**src/rtl/riscv_mem_pkg.sv**
```systemverilog
// Shared encodings for the unified instruction/data memory arbiter.
package riscv_mem_pkg;

   localparam logic [1:0] SIZE_B = 2'd0;
   localparam logic [1:0] SIZE_H = 2'd1;
   localparam logic [1:0] SIZE_W = 2'd2;

   typedef enum logic {IDLE, BUSY} state_e;
   typedef enum logic {OWN_I, OWN_D} owner_e;

   // Size 3 is never legal, halves need bit 0 clear, words need both low bits clear.
   function automatic logic size_misaligned(input logic [1:0] size, input logic [1:0] off);
      logic mis;
      case (size)
         SIZE_B:  mis = 1'b0;
         SIZE_H:  mis = off[0];
         SIZE_W:  mis = |off;
         default: mis = 1'b1;
      endcase
      return mis;
   endfunction

endpackage

```
**src/rtl/riscv_mem_arbiter_if.sv**
```systemverilog
// Fetch, load/store, memory-macro and error signals of the memory arbiter.
interface riscv_mem_arbiter_if;

   logic        i_req;
   logic [31:0] i_addr;
   logic        i_gnt;
   logic        i_rvalid;
   logic [31:0] i_rdata;

   logic        d_req;
   logic        d_we;
   logic [1:0]  d_size;
   logic [31:0] d_addr;
   logic [31:0] d_wdata;
   logic        d_gnt;
   logic        d_rvalid;
   logic [31:0] d_rdata;

   logic        mem_en;
   logic        mem_we;
   logic [3:0]  mem_be;
   logic [29:0] mem_addr;
   logic [31:0] mem_wdata;
   logic [31:0] mem_rdata;

   logic        error_instrmem_misaligned_access;
   logic        error_instrmem_invalid_address;
   logic        error_datamem_misaligned_access;
   logic        error_datamem_invalid_address;

   modport slave (
      input  i_req, i_addr, d_req, d_we, d_size, d_addr, d_wdata, mem_rdata,
      output i_gnt, i_rvalid, i_rdata, d_gnt, d_rvalid, d_rdata,
      output mem_en, mem_we, mem_be, mem_addr, mem_wdata,
      output error_instrmem_misaligned_access, error_instrmem_invalid_address,
      output error_datamem_misaligned_access, error_datamem_invalid_address
   );

   modport master (
      output i_req, i_addr, d_req, d_we, d_size, d_addr, d_wdata, mem_rdata,
      input  i_gnt, i_rvalid, i_rdata, d_gnt, d_rvalid, d_rdata,
      input  mem_en, mem_we, mem_be, mem_addr, mem_wdata,
      input  error_instrmem_misaligned_access, error_instrmem_invalid_address,
      input  error_datamem_misaligned_access, error_datamem_invalid_address
   );

endinterface

```
**src/rtl/riscv_mem_align.sv**
```systemverilog
// Byte-lane steering: write enables/replication on requests, extraction on responses.
module riscv_mem_align
   import riscv_mem_pkg::*;
(
   input  logic        req_we,
   input  logic [1:0]  req_size,
   input  logic [1:0]  req_off,
   input  logic [31:0] req_wdata,
   output logic [3:0]  be,
   output logic [31:0] wdata,
   input  logic [1:0]  rsp_size,
   input  logic [1:0]  rsp_off,
   input  logic [31:0] rsp_rdata,
   output logic [31:0] rdata
);

   // Loads and fetches always read the full word; only stores narrow the lanes.
   always_comb begin
      be    = 4'b1111;
      wdata = req_wdata;
      if (req_we) begin
         case (req_size)
            SIZE_B: begin
               be    = 4'b0001 << req_off;
               wdata = {4{req_wdata[7:0]}};
            end
            SIZE_H: begin
               be    = req_off[1] ? 4'b1100 : 4'b0011;
               wdata = {2{req_wdata[15:0]}};
            end
            default: begin
               be    = 4'b1111;
               wdata = req_wdata;
            end
         endcase
      end
   end

   always_comb begin
      rdata = rsp_rdata;
      case (rsp_size)
         SIZE_B: begin
            case (rsp_off)
               2'd0:    rdata = {24'd0, rsp_rdata[7:0]};
               2'd1:    rdata = {24'd0, rsp_rdata[15:8]};
               2'd2:    rdata = {24'd0, rsp_rdata[23:16]};
               default: rdata = {24'd0, rsp_rdata[31:24]};
            endcase
         end
         SIZE_H:  rdata = {16'd0, rsp_off[1] ? rsp_rdata[31:16] : rsp_rdata[15:0]};
         default: rdata = rsp_rdata;
      endcase
   end

endmodule

```
**src/rtl/riscv_mem_arbiter.sv**
```systemverilog
// Round-robin arbiter sharing one single-port memory between fetch and load/store,
// one outstanding access at a time over a fixed latency.
module riscv_mem_arbiter
   import riscv_mem_pkg::*;
#(
   parameter int MEM_DEPTH_WORDS = 1024,
   parameter int MEM_LATENCY     = 1
) (
   input  logic                 clk,
   input  logic                 rstn,
   riscv_mem_arbiter_if.slave   bus
);

   localparam logic [32:0] ADDR_LIMIT = 33'(MEM_DEPTH_WORDS) << 2;
   localparam logic [2:0]  LAT        = 3'(MEM_LATENCY);

   state_e      state_q, state_d;
   logic [2:0]  cnt_q, cnt_d;
   owner_e      last_q, owner_q;
   logic        we_q, err_q;
   logic [1:0]  size_q, off_q;

   logic        last_cycle, can_grant, d_win, gnt_i, gnt_d, gnt_any;
   logic        i_mis, i_inv, d_mis, d_inv, req_err;
   logic [3:0]  al_be;
   logic [31:0] al_wdata, al_rdata;

   assign last_cycle = (state_q == BUSY) && (cnt_q == 3'd1);
   // Grants are held off while reset is asserted so every output reads 0.
   assign can_grant  = rstn && ((state_q == IDLE) || last_cycle);
   assign d_win      = bus.d_req && (!bus.i_req || (last_q == OWN_I));
   assign gnt_d      = can_grant && d_win;
   assign gnt_i      = can_grant && bus.i_req && !d_win;
   assign gnt_any    = gnt_i || gnt_d;

   assign i_mis   = |bus.i_addr[1:0];
   assign i_inv   = {1'b0, bus.i_addr} >= ADDR_LIMIT;
   assign d_mis   = size_misaligned(bus.d_size, bus.d_addr[1:0]);
   assign d_inv   = {1'b0, bus.d_addr} >= ADDR_LIMIT;
   assign req_err = gnt_d ? (d_mis || d_inv) : (i_mis || i_inv);

   riscv_mem_align u_align (
      .req_we    (gnt_d && bus.d_we),
      .req_size  (gnt_d ? bus.d_size : SIZE_W),
      .req_off   (bus.d_addr[1:0]),
      .req_wdata (bus.d_wdata),
      .be        (al_be),
      .wdata     (al_wdata),
      .rsp_size  (size_q),
      .rsp_off   (off_q),
      .rsp_rdata (bus.mem_rdata),
      .rdata     (al_rdata)
   );

   // Erroneous requests are granted but never reach the macro.
   assign bus.i_gnt     = gnt_i;
   assign bus.d_gnt     = gnt_d;
   assign bus.mem_en    = gnt_any && !req_err;
   assign bus.mem_we    = bus.mem_en && gnt_d && bus.d_we;
   assign bus.mem_be    = bus.mem_en ? al_be : 4'b0000;
   assign bus.mem_addr  = !bus.mem_en ? 30'd0 : (gnt_d ? bus.d_addr[31:2] : bus.i_addr[31:2]);
   assign bus.mem_wdata = bus.mem_we ? al_wdata : 32'd0;

   assign bus.error_instrmem_misaligned_access = gnt_i && i_mis;
   assign bus.error_instrmem_invalid_address   = gnt_i && i_inv;
   assign bus.error_datamem_misaligned_access  = gnt_d && d_mis;
   assign bus.error_datamem_invalid_address    = gnt_d && d_inv;

   assign bus.i_rvalid = last_cycle && (owner_q == OWN_I);
   assign bus.d_rvalid = last_cycle && (owner_q == OWN_D);
   assign bus.i_rdata  = (bus.i_rvalid && !err_q) ? bus.mem_rdata : 32'd0;
   assign bus.d_rdata  = (bus.d_rvalid && !err_q && !we_q) ? al_rdata : 32'd0;

   always_comb begin
      state_d = state_q;
      cnt_d   = cnt_q;
      case (state_q)
         IDLE: begin
            if (gnt_any) begin
               state_d = BUSY;
               cnt_d   = LAT;
            end
         end
         BUSY: begin
            if (last_cycle) begin
               if (gnt_any) begin
                  cnt_d = LAT;
               end else begin
                  state_d = IDLE;
                  cnt_d   = 3'd0;
               end
            end else begin
               cnt_d = cnt_q - 3'd1;
            end
         end
         default: begin
            state_d = IDLE;
            cnt_d   = 3'd0;
         end
      endcase
   end

   always_ff @(posedge clk or negedge rstn) begin
      if (!rstn) begin
         state_q <= IDLE;
         cnt_q   <= 3'd0;
         last_q  <= OWN_I;
         owner_q <= OWN_I;
         we_q    <= 1'b0;
         err_q   <= 1'b0;
         size_q  <= SIZE_W;
         off_q   <= 2'd0;
      end else begin
         state_q <= state_d;
         cnt_q   <= cnt_d;
         if (gnt_any) begin
            last_q  <= gnt_d ? OWN_D : OWN_I;
            owner_q <= gnt_d ? OWN_D : OWN_I;
            we_q    <= gnt_d && bus.d_we;
            err_q   <= req_err;
            size_q  <= gnt_d ? bus.d_size : SIZE_W;
            off_q   <= gnt_d ? bus.d_addr[1:0] : 2'd0;
         end
      end
   end

endmodule

```
**src/flat_wrapper.sv**
```systemverilog
// flat-port wrapper written by rule: the top's interface ports become plain ports
module riscv_mem_arbiter_flat import riscv_mem_pkg::*;
#(
   parameter int MEM_DEPTH_WORDS = 1024,
   parameter int MEM_LATENCY     = 1
)
  (clk, rstn, bus_i_req, bus_i_addr, bus_d_req, bus_d_we, bus_d_size, bus_d_addr, bus_d_wdata, bus_mem_rdata, bus_i_gnt, bus_i_rvalid, bus_i_rdata, bus_d_gnt, bus_d_rvalid, bus_d_rdata, bus_mem_en, bus_mem_we, bus_mem_be, bus_mem_addr, bus_mem_wdata, bus_error_instrmem_misaligned_access, bus_error_instrmem_invalid_address, bus_error_datamem_misaligned_access, bus_error_datamem_invalid_address);
  riscv_mem_arbiter_if bus_i ();
  input  logic clk;
  input  logic rstn;
  input wire logic [$bits(bus_i.i_req)-1:0] bus_i_req;
  input wire logic [$bits(bus_i.i_addr)-1:0] bus_i_addr;
  input wire logic [$bits(bus_i.d_req)-1:0] bus_d_req;
  input wire logic [$bits(bus_i.d_we)-1:0] bus_d_we;
  input wire logic [$bits(bus_i.d_size)-1:0] bus_d_size;
  input wire logic [$bits(bus_i.d_addr)-1:0] bus_d_addr;
  input wire logic [$bits(bus_i.d_wdata)-1:0] bus_d_wdata;
  input wire logic [$bits(bus_i.mem_rdata)-1:0] bus_mem_rdata;
  output wire logic [$bits(bus_i.i_gnt)-1:0] bus_i_gnt;
  output wire logic [$bits(bus_i.i_rvalid)-1:0] bus_i_rvalid;
  output wire logic [$bits(bus_i.i_rdata)-1:0] bus_i_rdata;
  output wire logic [$bits(bus_i.d_gnt)-1:0] bus_d_gnt;
  output wire logic [$bits(bus_i.d_rvalid)-1:0] bus_d_rvalid;
  output wire logic [$bits(bus_i.d_rdata)-1:0] bus_d_rdata;
  output wire logic [$bits(bus_i.mem_en)-1:0] bus_mem_en;
  output wire logic [$bits(bus_i.mem_we)-1:0] bus_mem_we;
  output wire logic [$bits(bus_i.mem_be)-1:0] bus_mem_be;
  output wire logic [$bits(bus_i.mem_addr)-1:0] bus_mem_addr;
  output wire logic [$bits(bus_i.mem_wdata)-1:0] bus_mem_wdata;
  output wire logic [$bits(bus_i.error_instrmem_misaligned_access)-1:0] bus_error_instrmem_misaligned_access;
  output wire logic [$bits(bus_i.error_instrmem_invalid_address)-1:0] bus_error_instrmem_invalid_address;
  output wire logic [$bits(bus_i.error_datamem_misaligned_access)-1:0] bus_error_datamem_misaligned_access;
  output wire logic [$bits(bus_i.error_datamem_invalid_address)-1:0] bus_error_datamem_invalid_address;
  assign bus_i.i_req = bus_i_req;
  assign bus_i.i_addr = bus_i_addr;
  assign bus_i.d_req = bus_d_req;
  assign bus_i.d_we = bus_d_we;
  assign bus_i.d_size = bus_d_size;
  assign bus_i.d_addr = bus_d_addr;
  assign bus_i.d_wdata = bus_d_wdata;
  assign bus_i.mem_rdata = bus_mem_rdata;
  assign bus_i_gnt = bus_i.i_gnt;
  assign bus_i_rvalid = bus_i.i_rvalid;
  assign bus_i_rdata = bus_i.i_rdata;
  assign bus_d_gnt = bus_i.d_gnt;
  assign bus_d_rvalid = bus_i.d_rvalid;
  assign bus_d_rdata = bus_i.d_rdata;
  assign bus_mem_en = bus_i.mem_en;
  assign bus_mem_we = bus_i.mem_we;
  assign bus_mem_be = bus_i.mem_be;
  assign bus_mem_addr = bus_i.mem_addr;
  assign bus_mem_wdata = bus_i.mem_wdata;
  assign bus_error_instrmem_misaligned_access = bus_i.error_instrmem_misaligned_access;
  assign bus_error_instrmem_invalid_address = bus_i.error_instrmem_invalid_address;
  assign bus_error_datamem_misaligned_access = bus_i.error_datamem_misaligned_access;
  assign bus_error_datamem_invalid_address = bus_i.error_datamem_invalid_address;
  riscv_mem_arbiter #(.MEM_DEPTH_WORDS(MEM_DEPTH_WORDS), .MEM_LATENCY(MEM_LATENCY)) u_core (.clk(clk), .rstn(rstn), .bus(bus_i));
endmodule
```
**config.mk**
```make
export PLATFORM = asap7
export DESIGN_NAME = riscv_mem_arbiter_flat
export DESIGN_NICKNAME = d
export VERILOG_FILES = /design/src/rtl/riscv_mem_pkg.sv /design/src/rtl/riscv_mem_arbiter_if.sv /design/src/rtl/riscv_mem_align.sv /design/src/rtl/riscv_mem_arbiter.sv /design/src/flat_wrapper.sv
export SDC_FILE = /design/constraint.sdc
export NUM_CORES = 1
export LEC_CHECK = 0
export ABC_AREA = 1
export CORE_ASPECT_RATIO = 0.7
export CORE_MARGIN = 0.5
export CORE_UTILIZATION = 42
export CORNER = WC
export CTS_BUF_LIST = BUFx8_ASAP7_75t_R
export DETAILED_ROUTE_END_ITERATION = 8
export DONT_BUFFER_PORTS = 1
export GPL_TIMING_DRIVEN = 1
export PLACE_DENSITY_LB_ADDON = 0.3
export SETUP_SLACK_MARGIN = 10.0
export SLEW_MARGIN = 40
export SYNTH_ARGS = -nofsm -noshare
export SYNTH_HDL_FRONTEND = slang
export SYNTH_SLANG_ARGS = --single-unit
```
**constraint.sdc**
```tcl
# times in ps, capacitances in fF
create_clock -name clk -period 2320 [get_ports clk]
set_clock_uncertainty 15 [all_clocks]
set_input_delay 696 -clock clk [delete_from_list [all_inputs] [get_ports clk]]
set_output_delay 696 -clock clk [all_outputs]
set_load 1 [all_outputs]
```
==> results by group, run 1 <==
Final layout
  – Sequential cell area: ~4.2 sq um
  – Fin area: between 40 and 50 sq um
  – Area Growth Syn to Fin: 3.660%
  – # nets final: 613
  – ANT cells: 0
  – Multi-input gate area: 36.22 sq um
  – Final Non-Filler Cells: 541
  – Final core occ: ~45%
  – Share of layout cells above drive strength 1: 21.38%
  – Fill count: 618

Setup path
  – Worst Setup End Kind: output pin
  – Crit path max fanout: 17
  – CP required: ~1600 ps
  – Crit path arrival time: between 1000 and 1500 ps
  – Critical path class: in2out
  – Startpoint types: input port
  – R2R setup slack: around 1800 ps

Detailed routing
  – DR WL/cell: ~2.2 microns
  – WL M2: about 420 microns
  – DRC viols: 0
  – DR vias: about 4200
  – Final wirelength: 1214 microns
  – Routed wl M3: 489 microns
  – First DRT Iteration DRCs: 63
  – 1st-pass router iterations: 4
  – Vias per inst: approximately 7.8
  – ANT nets after route: 0
  – DR WL M4: between 150 and 200 microns

Timing
  – Fin crit share: 82.21%
  – Final hold viol count: 0
  – Relative slew slack: 42.05%
  – Worst Tran Pin Value: between 150 and 200 ps
  – Final Max Slew Viols: 0
  – Final setup violation count: 0
  – Final WS setup: 412.8 ps
  – Maximum operating frequency: 524.3 MHz
  – Setup tns final: 0 ps
  – Min Hold Slack: between 80 and 90 ps
  – Post-layout min period: roughly 1900 ps
  – RSZ-0062 raised after global routing: false

Floorplanning
  – IO Count: around 280
  – Die Span Y: a little under 10 microns
  – Total die area: approximately 130 sq um
  – Core Region: approximately 110 sq um
  – Die width: around 14 microns
  – Num rows: 32
  – Initial core utilization: a little over two fifths

GRT
  – Tot GR Track Use: about a tenth
  – Vias in the first global route: 3965
  – First-pass GRT wire length: 1836 microns
  – Gr ovfl total: 0
  – Largest net degree at the start of global routing: 34

Yosys
  – Largest cells by area after synthesis: AND3x1, NOR2x1, DFFASRHQNx1
  – Largest area contributor in the netlist: AND3x1
  – Yosys warning count: 1
  – Synth Area per Inst: around 0.1 sq um
  – Mapped Cells: approximately 470
  – Asr flop ratio synth: 100.0%
  – Share of the synthesized area in the top cell type: 11.91%
  – Yosys reg bits: 11
  – Post-synthesis sequential area ratio: around 9%
  – Count leader, synth: AND3x1
  – Ys flop type: DFFASRHQNx1
  – Netlist cell types: 34
  – List of most frequent post-synthesis cells: AND3x1, NOR2x1, INVx1
  – Area of the mapped netlist: between 40 and 50 sq um

Clocking
  – Num CTS Buffers: 3
  – H-Tree Depth: 1
  – Worst skew pair latency: 60 ps
  – Setup Fix Bufs, Post-CTS: 0
  – Clock root cell: BUFx8
  – Sink Count: 11
  – Clock transition at path regs: 18 ps
  – TritonCTS clock tree: done
  – CTS Buffer Depth: 2
  – Number of gates resized after CTS: 0
  – CTS Hold Buffers Added: 0

Place
  – DPL Wire Length: around 1000 microns
  – Gpl congestion: about 0.6
  – Port Buf Inserts: 0
  – Cell Area, Placed: 47.57 sq um
  – DP Cell Count: around 530
  – Dpl ws: 410.9 ps

Pwr
  – PwrDens: between 1000 and 1500 mW/mm^2
  – Static leakage: roughly 560 nW
  – Pwr Total: between 50 and 60 uW
  – VDD IR max: ~0.35 mV

Min path
  – Min-delay worst type: reg2reg

Run
  – Max-capacitance violation count: 0

Run status
  – Status: finished, final reports clean
==> where the power goes <==
part           total [mW]  switching, mW  internal, mW
sequential        0.00956        0.00229       0.00725
clock             0.00521        0.00168       0.00351
combinational      0.0366         0.0203        0.0158
==> logic make-up (layout without fill, tap and decap cells) <==
kind of cell              after synthesis  count (layout)  synth area share (%)
DFF                                    11              11                 8.868
buffers and inverters                 108              82                 13.92
AOI/OAI and AO/OA                     120             120                 27.84
other                                   2              31                0.1860
xor gates and xnor gates                2               2                0.6822
and+or+nand+nor                       231             231                 48.50
==> flip-flops by register name, summed over array words and instances, names as in the netlist <==
name and count:
u_core.state_q 1, u_core.off_q 2, u_core.cnt_q 3, u_core.we_q 1, u_core.size_q 2, u_core.err_q 1, u_core.last_q 1
==> placed cells by master (no fill, tap or decap), types with 6 or more instances in the layout <==
| master | netlist | layout |
|---|---|---|
| AOI22x1 | 6 | 6 |
| AOI21x1 | 33 | 33 |
| NAND2x1 | 34 | 34 |
| TIELOx1 | 1 | 20 |
| AO21x1 | 33 | 33 |
| TIEHIx1 | 1 | 11 |
| OA21x2 | 26 | 26 |
| NOR2x1 | 57 | 57 |
| AND2x2 | 28 | 28 |
| BUFx2 | 43 | 8 |
| AND3x1 | 64 | 64 |
| INVx1 | 55 | 55 |
| BUFx6f | 1 | 6 |
| OAI21x1 | 12 | 12 |
| NOR3x1 | 17 | 17 |
| NOR2x2 | 12 | 12 |
| DFFASRHQNx1 | 11 | 11 |
==> area by class of cell <==
class | instances | area share (%)
Tap cell | 64 | 3.829
Tie cell | 31 | 2.782
Inverter | 59 | 5.444
Sequential cell | 11 | 8.555
Clock inverter | 1 | 0.1197
Multi-Input combinational cell | 353 | 74.30
Clock buffer | 3 | 1.077
Timing Repair Buffer | 19 | 3.889
==> metal layers <==
metal	track usage [%]	up-vias	part of all wire, %
M1	-	1525	-
M2	22.98	2022	34
M3	18.18	451	40
M4	5.947	197	16
M5	3.858	0	9.6
M6	0	0	0
M7	0	-	0
==> worst paths after layout <==
path | cells after the start | from | end
worst max-delay path | 9 | rstn | bus_mem_wdata[3]
worst min-delay path | 1 | u_core.off_q[0] | u_core.off_q[0]
worst max register to register | 6 | u_core.state_q | u_core.off_q[1]
worst min register to register | 1 | u_core.off_q[0] | u_core.off_q[0]
max in group asynchronous | 0 | rstn | u_core.size_q[1]
min in group asynchronous | 0 | rstn | u_core.size_q[1]
==> worst max-delay path, stage by stage <==
cell	delay, ps
INVx1	20
NOR3x2	52
NAND2x2	90
NOR2x2	43
NAND3x1	99
BUFx2	76
BUFx6f	43
BUFx6f	40
NOR2x1	22
No activity file was read; power rests on OpenSTA's default activity.
==> inputs of run 2 (changes only) <==
clock period = 1990 ps   (was 2320 ps; I/O delays follow)
==> results by group, run 2 (synthesis gave the netlist of run 1 again) <==
Run status
  – Status: finished, final reports clean

Detailed routing
  – Vias per inst: 7.678 (-0.98%)
  – WL M2: 424 microns (+1.9%)
  – First DRT Iteration DRCs: 43 (-32%)
  – DR WL/cell: 2.226 microns (-0.82%)
  – Routed wl M3: 491 microns (+0.41%)
  – DR vias: 4154 (-0.98%)
  – 1st-pass router iterations: 3 (-1)
  – Final wirelength: 1204 microns (-0.82%)
  – DRC viols: 0 (unchanged)
  – DR WL M4: 173 microns (-8.9%)
  – ANT nets after route: 0 (unchanged)

Timing
  – Post-layout min period: ~1700 ps
  – Maximum operating frequency: around 600 MHz
  – Final setup violation count: 0 (unchanged)
  – Min Hold Slack: 82.03 ps (+0.7936 ps)
  – Final Max Slew Viols: 0 (unchanged)
  – Relative slew slack: 42.39% (+0.34 points)
  – Setup tns final: 0 ps (unchanged)
  – Fin crit share: 83.55%
  – Worst Tran Pin Value: 184.4 ps (-1.081 ps)
  – Final hold viol count: 0 (unchanged)
  – RSZ-0062 raised after global routing: false

Clocking
  – Num CTS Buffers: 3 (unchanged)
  – CTS Buffer Depth: 2 (unchanged)
  – TritonCTS clock tree: done
  – Worst skew pair latency: 61 ps (about the same)
  – H-Tree Depth: 1 (unchanged)
  – Clock root cell: BUFx8
  – Sink Count: 11 (unchanged)
  – CTS Hold Buffers Added: 0 (unchanged)
  – Number of gates resized after CTS: 0 (unchanged)
  – Setup Fix Bufs, Post-CTS: 0 (unchanged)
  – Clock transition at path regs: 18 ps (about the same)

Setup path
  – Critical Path, Cell by Cell: INVx1, NOR3x2, NAND2x2, NOR2x2, NAND3x1, BUFx3, BUFx3, BUFx5, NOR3x1
  – Crit path arrival time: 1051 ps (-146 ps)
  – Startpoint types: input port
  – FF-to-FF path depth: 6 (unchanged)
  – Most used cell, CP: BUFx3
  – Worst R2R Start: u_core.state_q
  – R2R Path End: u_core.off_q[1]
  – CP required: 1378 ps (-231 ps)
  – CP max stage delay: 92 ps (-7 ps)
  – Worst Setup End Kind: output pin
  – R2R setup slack: 1473 ps (-330 ps)
  – Crit path max fanout: 21 (+4)
  – Critical path's slowest cell: NAND2x2
  – Critical path class: in2out

GRT
  – Gr ovfl total: 0 (unchanged)
  – First-pass GRT wire length: 1841 microns (+0.27%)
  – Largest net degree at the start of global routing: 34 (unchanged)
  – Tot GR Track Use: 10.33% (-0.011 points)
  – Vias in the first global route: 4038 (+1.8%)

Final layout
  – Commonest non-fill, non-tap cell in the layout: AND3x1
  – ANT cells: 0 (unchanged)
  – Area Growth Syn to Fin: 3.505%
  – # nets final: 613 (unchanged)
  – Most frequent cells in the layout: AND3x1, NOR2x1, INVx1
  – Share of layout cells above drive strength 1: 21.38% (unchanged)
  – Biggest regs: u_core.cnt_q x3, u_core.off_q x2, u_core.size_q x2
  – Most flop-heavy register: u_core.cnt_q
  – Fin area: 48.67 sq um (-0.15%)
  – Largest register FFs: 3 (unchanged)

Pwr
  – PwrDens: 1229 mW/mm^2 (+17%)
  – Static leakage: 559.9 nW (-0.53%)
  – Pwr Total: 59.83 uW (+16%)
  – VDD IR max: 0.4149 mV (+19%)

Min path
  – Min-delay src: u_core.off_q[0]
  – Worst min-delay path endpoint: u_core.off_q[0]
  – Hold depth: 1 (unchanged)
  – Min-delay worst type: reg2reg

Floorplanning
  – Num rows: 32 (unchanged)
  – Die Span Y: 9.852 microns (unchanged)
  – Core Region: 108.7 sq um (unchanged)
  – Die width: 13.65 microns (unchanged)
  – Total die area: 134.4 sq um (unchanged)
  – IO Count: 275 (unchanged)
  – Initial core utilization: 43.25% (unchanged)

Place
  – Port Buf Inserts: 0 (unchanged)
  – DPL Wire Length: 1020 microns (-0.22%)
  – Gpl congestion: 0.5944 (-0.34%)
  – Cell Area, Placed: 47.62 sq um (about the same)

Run
  – Max-capacitance violation count: 0 (unchanged)
==> run 2: cell types whose count changed in the layout (fill, tap and decap cells not counted) <==
cell	change
BUFx3	+2
BUFx6f	-2
BUFx2	-1
BUFx5	+1
==> run 2: worst max-delay path by stage <==
stage | endpoint | startpoint | slack (ps) | cells after the start
6_report | bus_mem_wdata[19] | rstn | 327 | 9
5_1_grt | bus_mem_wdata[20] | rstn | 306 | 9
4_1_cts | bus_mem_wdata[19] | rstn | 327 | 7
3_5_place_dp | bus_mem_wdata[19] | rstn | 328 | 7
3_3_place_gp | bus_mem_wdata[20] | rstn | 337 | 7
2_1_floorplan | bus_mem_addr[1] | bus_d_size[0] | 450 | 11
==> run 2: layout make-up <==
cell class / count / area (sq um)
inverter: 59 / 2.654
tap: 64 / 1.866
clock inverter: 1 / 0.05832
fill: 619 / 60.04
tie: 31 / 1.356
sequential: 11 / 4.170
clock buffer: 3 / 0.5249
timing repair buffer: 19 / 1.823
multi-input combinational: 353 / 36.22
==> run 2: power breakdown <==
group	switching [mW]	leakage, nW	total (mW)	internal, mW
logic	0.0238	523	0.0427	0.0184
registers	0.00260	26.7	0.0111	0.00845
clock network	0.00194	10.6	0.00604	0.00409
==> run 2: per-layer routing <==
metal | part of all wire, % | GRT usage, % | vias to the layer above
M7 | 0 | 0 | -
M6 | 0 | 0 | 0
M5 | 9.6 | 3.858 | 0
M4 | 14 | 4.612 | 193
M3 | 41 | 18.66 | 424
M2 | 35 | 23.56 | 2012
M1 | - | - | 1525
==> run 2: critical path: cells and delay by family <==
kind	cells	cell delay, ps
buf+inv	4	171
simple gates	5	274
==> run 2: stage by stage <==
stage | instances | setup slack (ps) | util (%)
after floorplan | 503 | 450.3 | -
after global placement | 526 | 337.4 | 43.13
after detailed placement | 533 | 327.6 | 43.80
after CTS | 537 | 326.8 | 44.34
after global routing | 541 | 306.3 | 44.77
final | 541 | 327.4 | 44.77
==> inputs of run 3 (changes only) <==
ABC_AREA = 0   (was 1)
clock period = 1720 ps   (was 1990 ps; I/O delays follow)
==> results by group, run 3 <==
Final layout
  – Largest register FFs: 3 (unchanged)
  – Fin area: 41.26 sq um (-15%)
  – ANT cells: 0 (unchanged)
  – Area Growth Syn to Fin: -0.2119%
  – Share of layout cells above drive strength 1: 48.81% (+27 points)
  – Most frequent cells in the layout: AND2x2, OA21x2, AO22x1
  – Most flop-heavy register: u_core.cnt_q
  – # nets final: 513 (-16%)
  – Biggest regs: u_core.cnt_q x3, u_core.off_q x2, u_core.size_q x2
  – Commonest non-fill, non-tap cell in the layout: AND2x2

Pwr
  – Internal: 38.44 uW (+24%)
  – NetSw: 29.13 uW (+2.9%)
  – Power share of the clock group: 10.0% (about the same)
  – Static leakage: 521.9 nW (-6.8%)
  – Sw frac: 42.79% (-4.6 points)
  – VDD IR max: 0.5284 mV (+27%)
  – PwrDens: 1650 mW/mm^2 (+34%)
  – Comb power frac: 68.4% (-3.0 points)
  – Share of power burned in registers: 21.6% (+3.1 points)

Timing
  – Worst Tran Pin Value: 166.8 ps (-17.59 ps)
  – Setup tns final: 0 ps (unchanged)
  – Relative slew slack: 47.89% (+5.5 points)
  – Fin crit share: approximately four fifths
  – Maximum operating frequency: about 730 MHz
  – Post-layout min period: 1365 ps
  – RSZ-0062 raised after global routing: false
  – Final Max Slew Viols: 0 (unchanged)
  – Final setup violation count: 0 (unchanged)
  – Final hold viol count: 0 (unchanged)

Detailed routing
  – DR vias: 3783 (-8.9%)
  – DRC viols: 0 (unchanged)
  – First DRT Iteration DRCs: 98 (+130%)
  – 1st-pass router iterations: 2 (-1)
  – Vias per inst: 8.657 (+13%)
  – Final wirelength: 1075 microns (-11%)
  – DR WL/cell: 2.460 microns (+11%)
  – ANT nets after route: 0 (unchanged)

Setup path
  – Crit path arrival time: 835 ps (-216 ps)
  – R2R setup slack: 1272 ps (-201 ps)
  – Critical path class: in2out
  – Startpoint types: input port
  – Crit path max fanout: 17 (-19%)
  – CP required: 1189 ps (-189 ps)
  – Worst Setup End Kind: output pin

Clocking
  – Num CTS Buffers: 3 (unchanged)
  – Worst skew pair latency: 60 ps (about the same)
  – CTS Hold Buffers Added: 0 (unchanged)
  – Clock transition at path regs: 16 ps (-2 ps)
  – TritonCTS clock tree: done
  – Setup Fix Bufs, Post-CTS: 0 (unchanged)
  – CTS Buffer Depth: 2 (unchanged)
  – Number of gates resized after CTS: 0 (unchanged)
  – Sink Count: 11 (unchanged)
  – H-Tree Depth: 1 (unchanged)
  – Clock root cell: BUFx8

GRT
  – Tot GR Track Use: 10.23% (-0.10 points)
  – Vias in the first global route: 3586 (-11%)
  – M3 Use GR: 17.62% (-1.0 points)
  – First-pass GRT wire length: 1658 microns (-9.9%)
  – M4 usage in global routing: 4.095% (-0.52 points)
  – Routing usage on M2: 23.71% (+0.15 points)
  – Gr ovfl total: 0 (unchanged)
  – Largest net degree at the start of global routing: 33 (-2.9%)
  – Grt peak-use layer: M2

Yosys
  – Largest area contributor in the netlist: AND2x2
  – Synth Area per Inst: 0.1060 sq um (+6.9%)
  – Largest cells by area after synthesis: AND2x2, AO22x1, DFFASRHQNx1
  – List of most frequent post-synthesis cells: AND2x2, BUFx2, OA21x2
  – Post-synthesis sequential area ratio: 10.08% (+1.2 points)
  – Netlist cell types: 38 (+12%)
  – Ys flop type: DFFASRHQNx1
  – Share of the synthesized area in the top cell type: 20.52% (+8.6 points)
  – Area of the mapped netlist: 41.35 sq um (-12%)
  – Yosys reg bits: 11 (unchanged)
  – Asr flop ratio synth: 100.0% (unchanged)
  – Count leader, synth: AND2x2
  – Mapped Cells: 390 (-18%)
  – Yosys warning count: 1 (unchanged)

Floorplanning
  – Initial core utilization: 43.36% (+0.11 points)
  – Num rows: 30 (-6.3%)
  – Die width: 12.86 microns (-5.8%)
  – Core Region: 95.35 sq um (-12%)
  – IO Count: 275 (unchanged)
  – Die Span Y: 9.301 microns (-5.6%)
  – Total die area: 119.6 sq um (-11%)

Run status
  – Status: finished, final reports clean

Run
  – Max-capacitance violation count: 0 (unchanged)

Place
  – DPL Wire Length: 874.3 microns (-14%)
  – Gpl congestion: 0.5895 (-0.82%)
  – Port Buf Inserts: 0 (unchanged)
  – Cell Area, Placed: 40.34 sq um (-15%)

Min path
  – Min-delay worst type: reg2reg
[run 3: cell type report]
class	count	area, sq um
Clock buffer	3	0.5249
Clock inverter	1	0.04374
Fill cell	546	54.09
Inverter	20	0.9040
Multi-Input combinational cell	304	31.94
Sequential cell	11	4.170
Tap cell	60	1.750
Tie cell	31	1.356
Timing Repair Buffer	7	0.5686
[run 3: kinds of logic after synthesis]
kind of cell	share of synthesized area, %
other	0.2116
XOR/XNOR	0.7757
flip-flops	10.08
buffers and inverters	12.45
AO/OA/AOI/OAI	39.60
AND/OR/NAND/NOR	36.88
[run 3: power groups by stage]
| stage | registers (mW) | logic, mW | clock network [mW] |
|---|---|---|---|
| 4_1_cts | 0.0158 | 0.0444 | 0.00693 |
| 2_1_floorplan | 0.0141 | 0.0442 | 0 |
| 3_3_place_gp | 0.0158 | 0.0439 | 0 |
| 5_1_grt | 0.0151 | 0.0487 | 0.00719 |
| 3_5_place_dp | 0.0158 | 0.0443 | 0 |
| 6_report | 0.0147 | 0.0466 | 0.00681 |
[run 3: worst max-delay path: stages]
cell     delay (ps)
OR4x1            55
OR5x1            94
NOR3x2           43
AND3x4           69
OA211x2          50
[run 3: path summary, 6_finish.rpt]
path                            depth (start not counted)                end            from
worst max-delay path                                    5  bus_mem_wdata[31]  bus_d_addr[14]
worst min-delay path                                    1        u_core.we_q     u_core.we_q
worst max register to register                          6       u_core.err_q  u_core.state_q
worst min register to register                          1        u_core.we_q     u_core.we_q
max in group asynchronous                               0   u_core.size_q[1]            rstn
min in group asynchronous                               0   u_core.size_q[1]            rstn
[run 3: stage by stage]
step                      worst slack (ps)  std cells  hold WS (ps)  utilization (%)  power [mW]
after floorplan                      363.9        419         64.23                -     0.05830
after global placement               301.0        429         70.33            42.31     0.05966
after detailed placement             295.0        429         70.58            42.31     0.06016
after CTS                            294.1        433         71.24            42.91     0.06703
after global routing                 346.2        437         73.33            43.27     0.07093
final                                354.5        437         72.36            43.27     0.06809
[run 3: metal layers]
metal	vias to the layer above	routed length, microns
M7	-	0
M6	0	0
M5	0	114
M4	189	168
M3	410	421
M2	1863	371
M1	1321	-
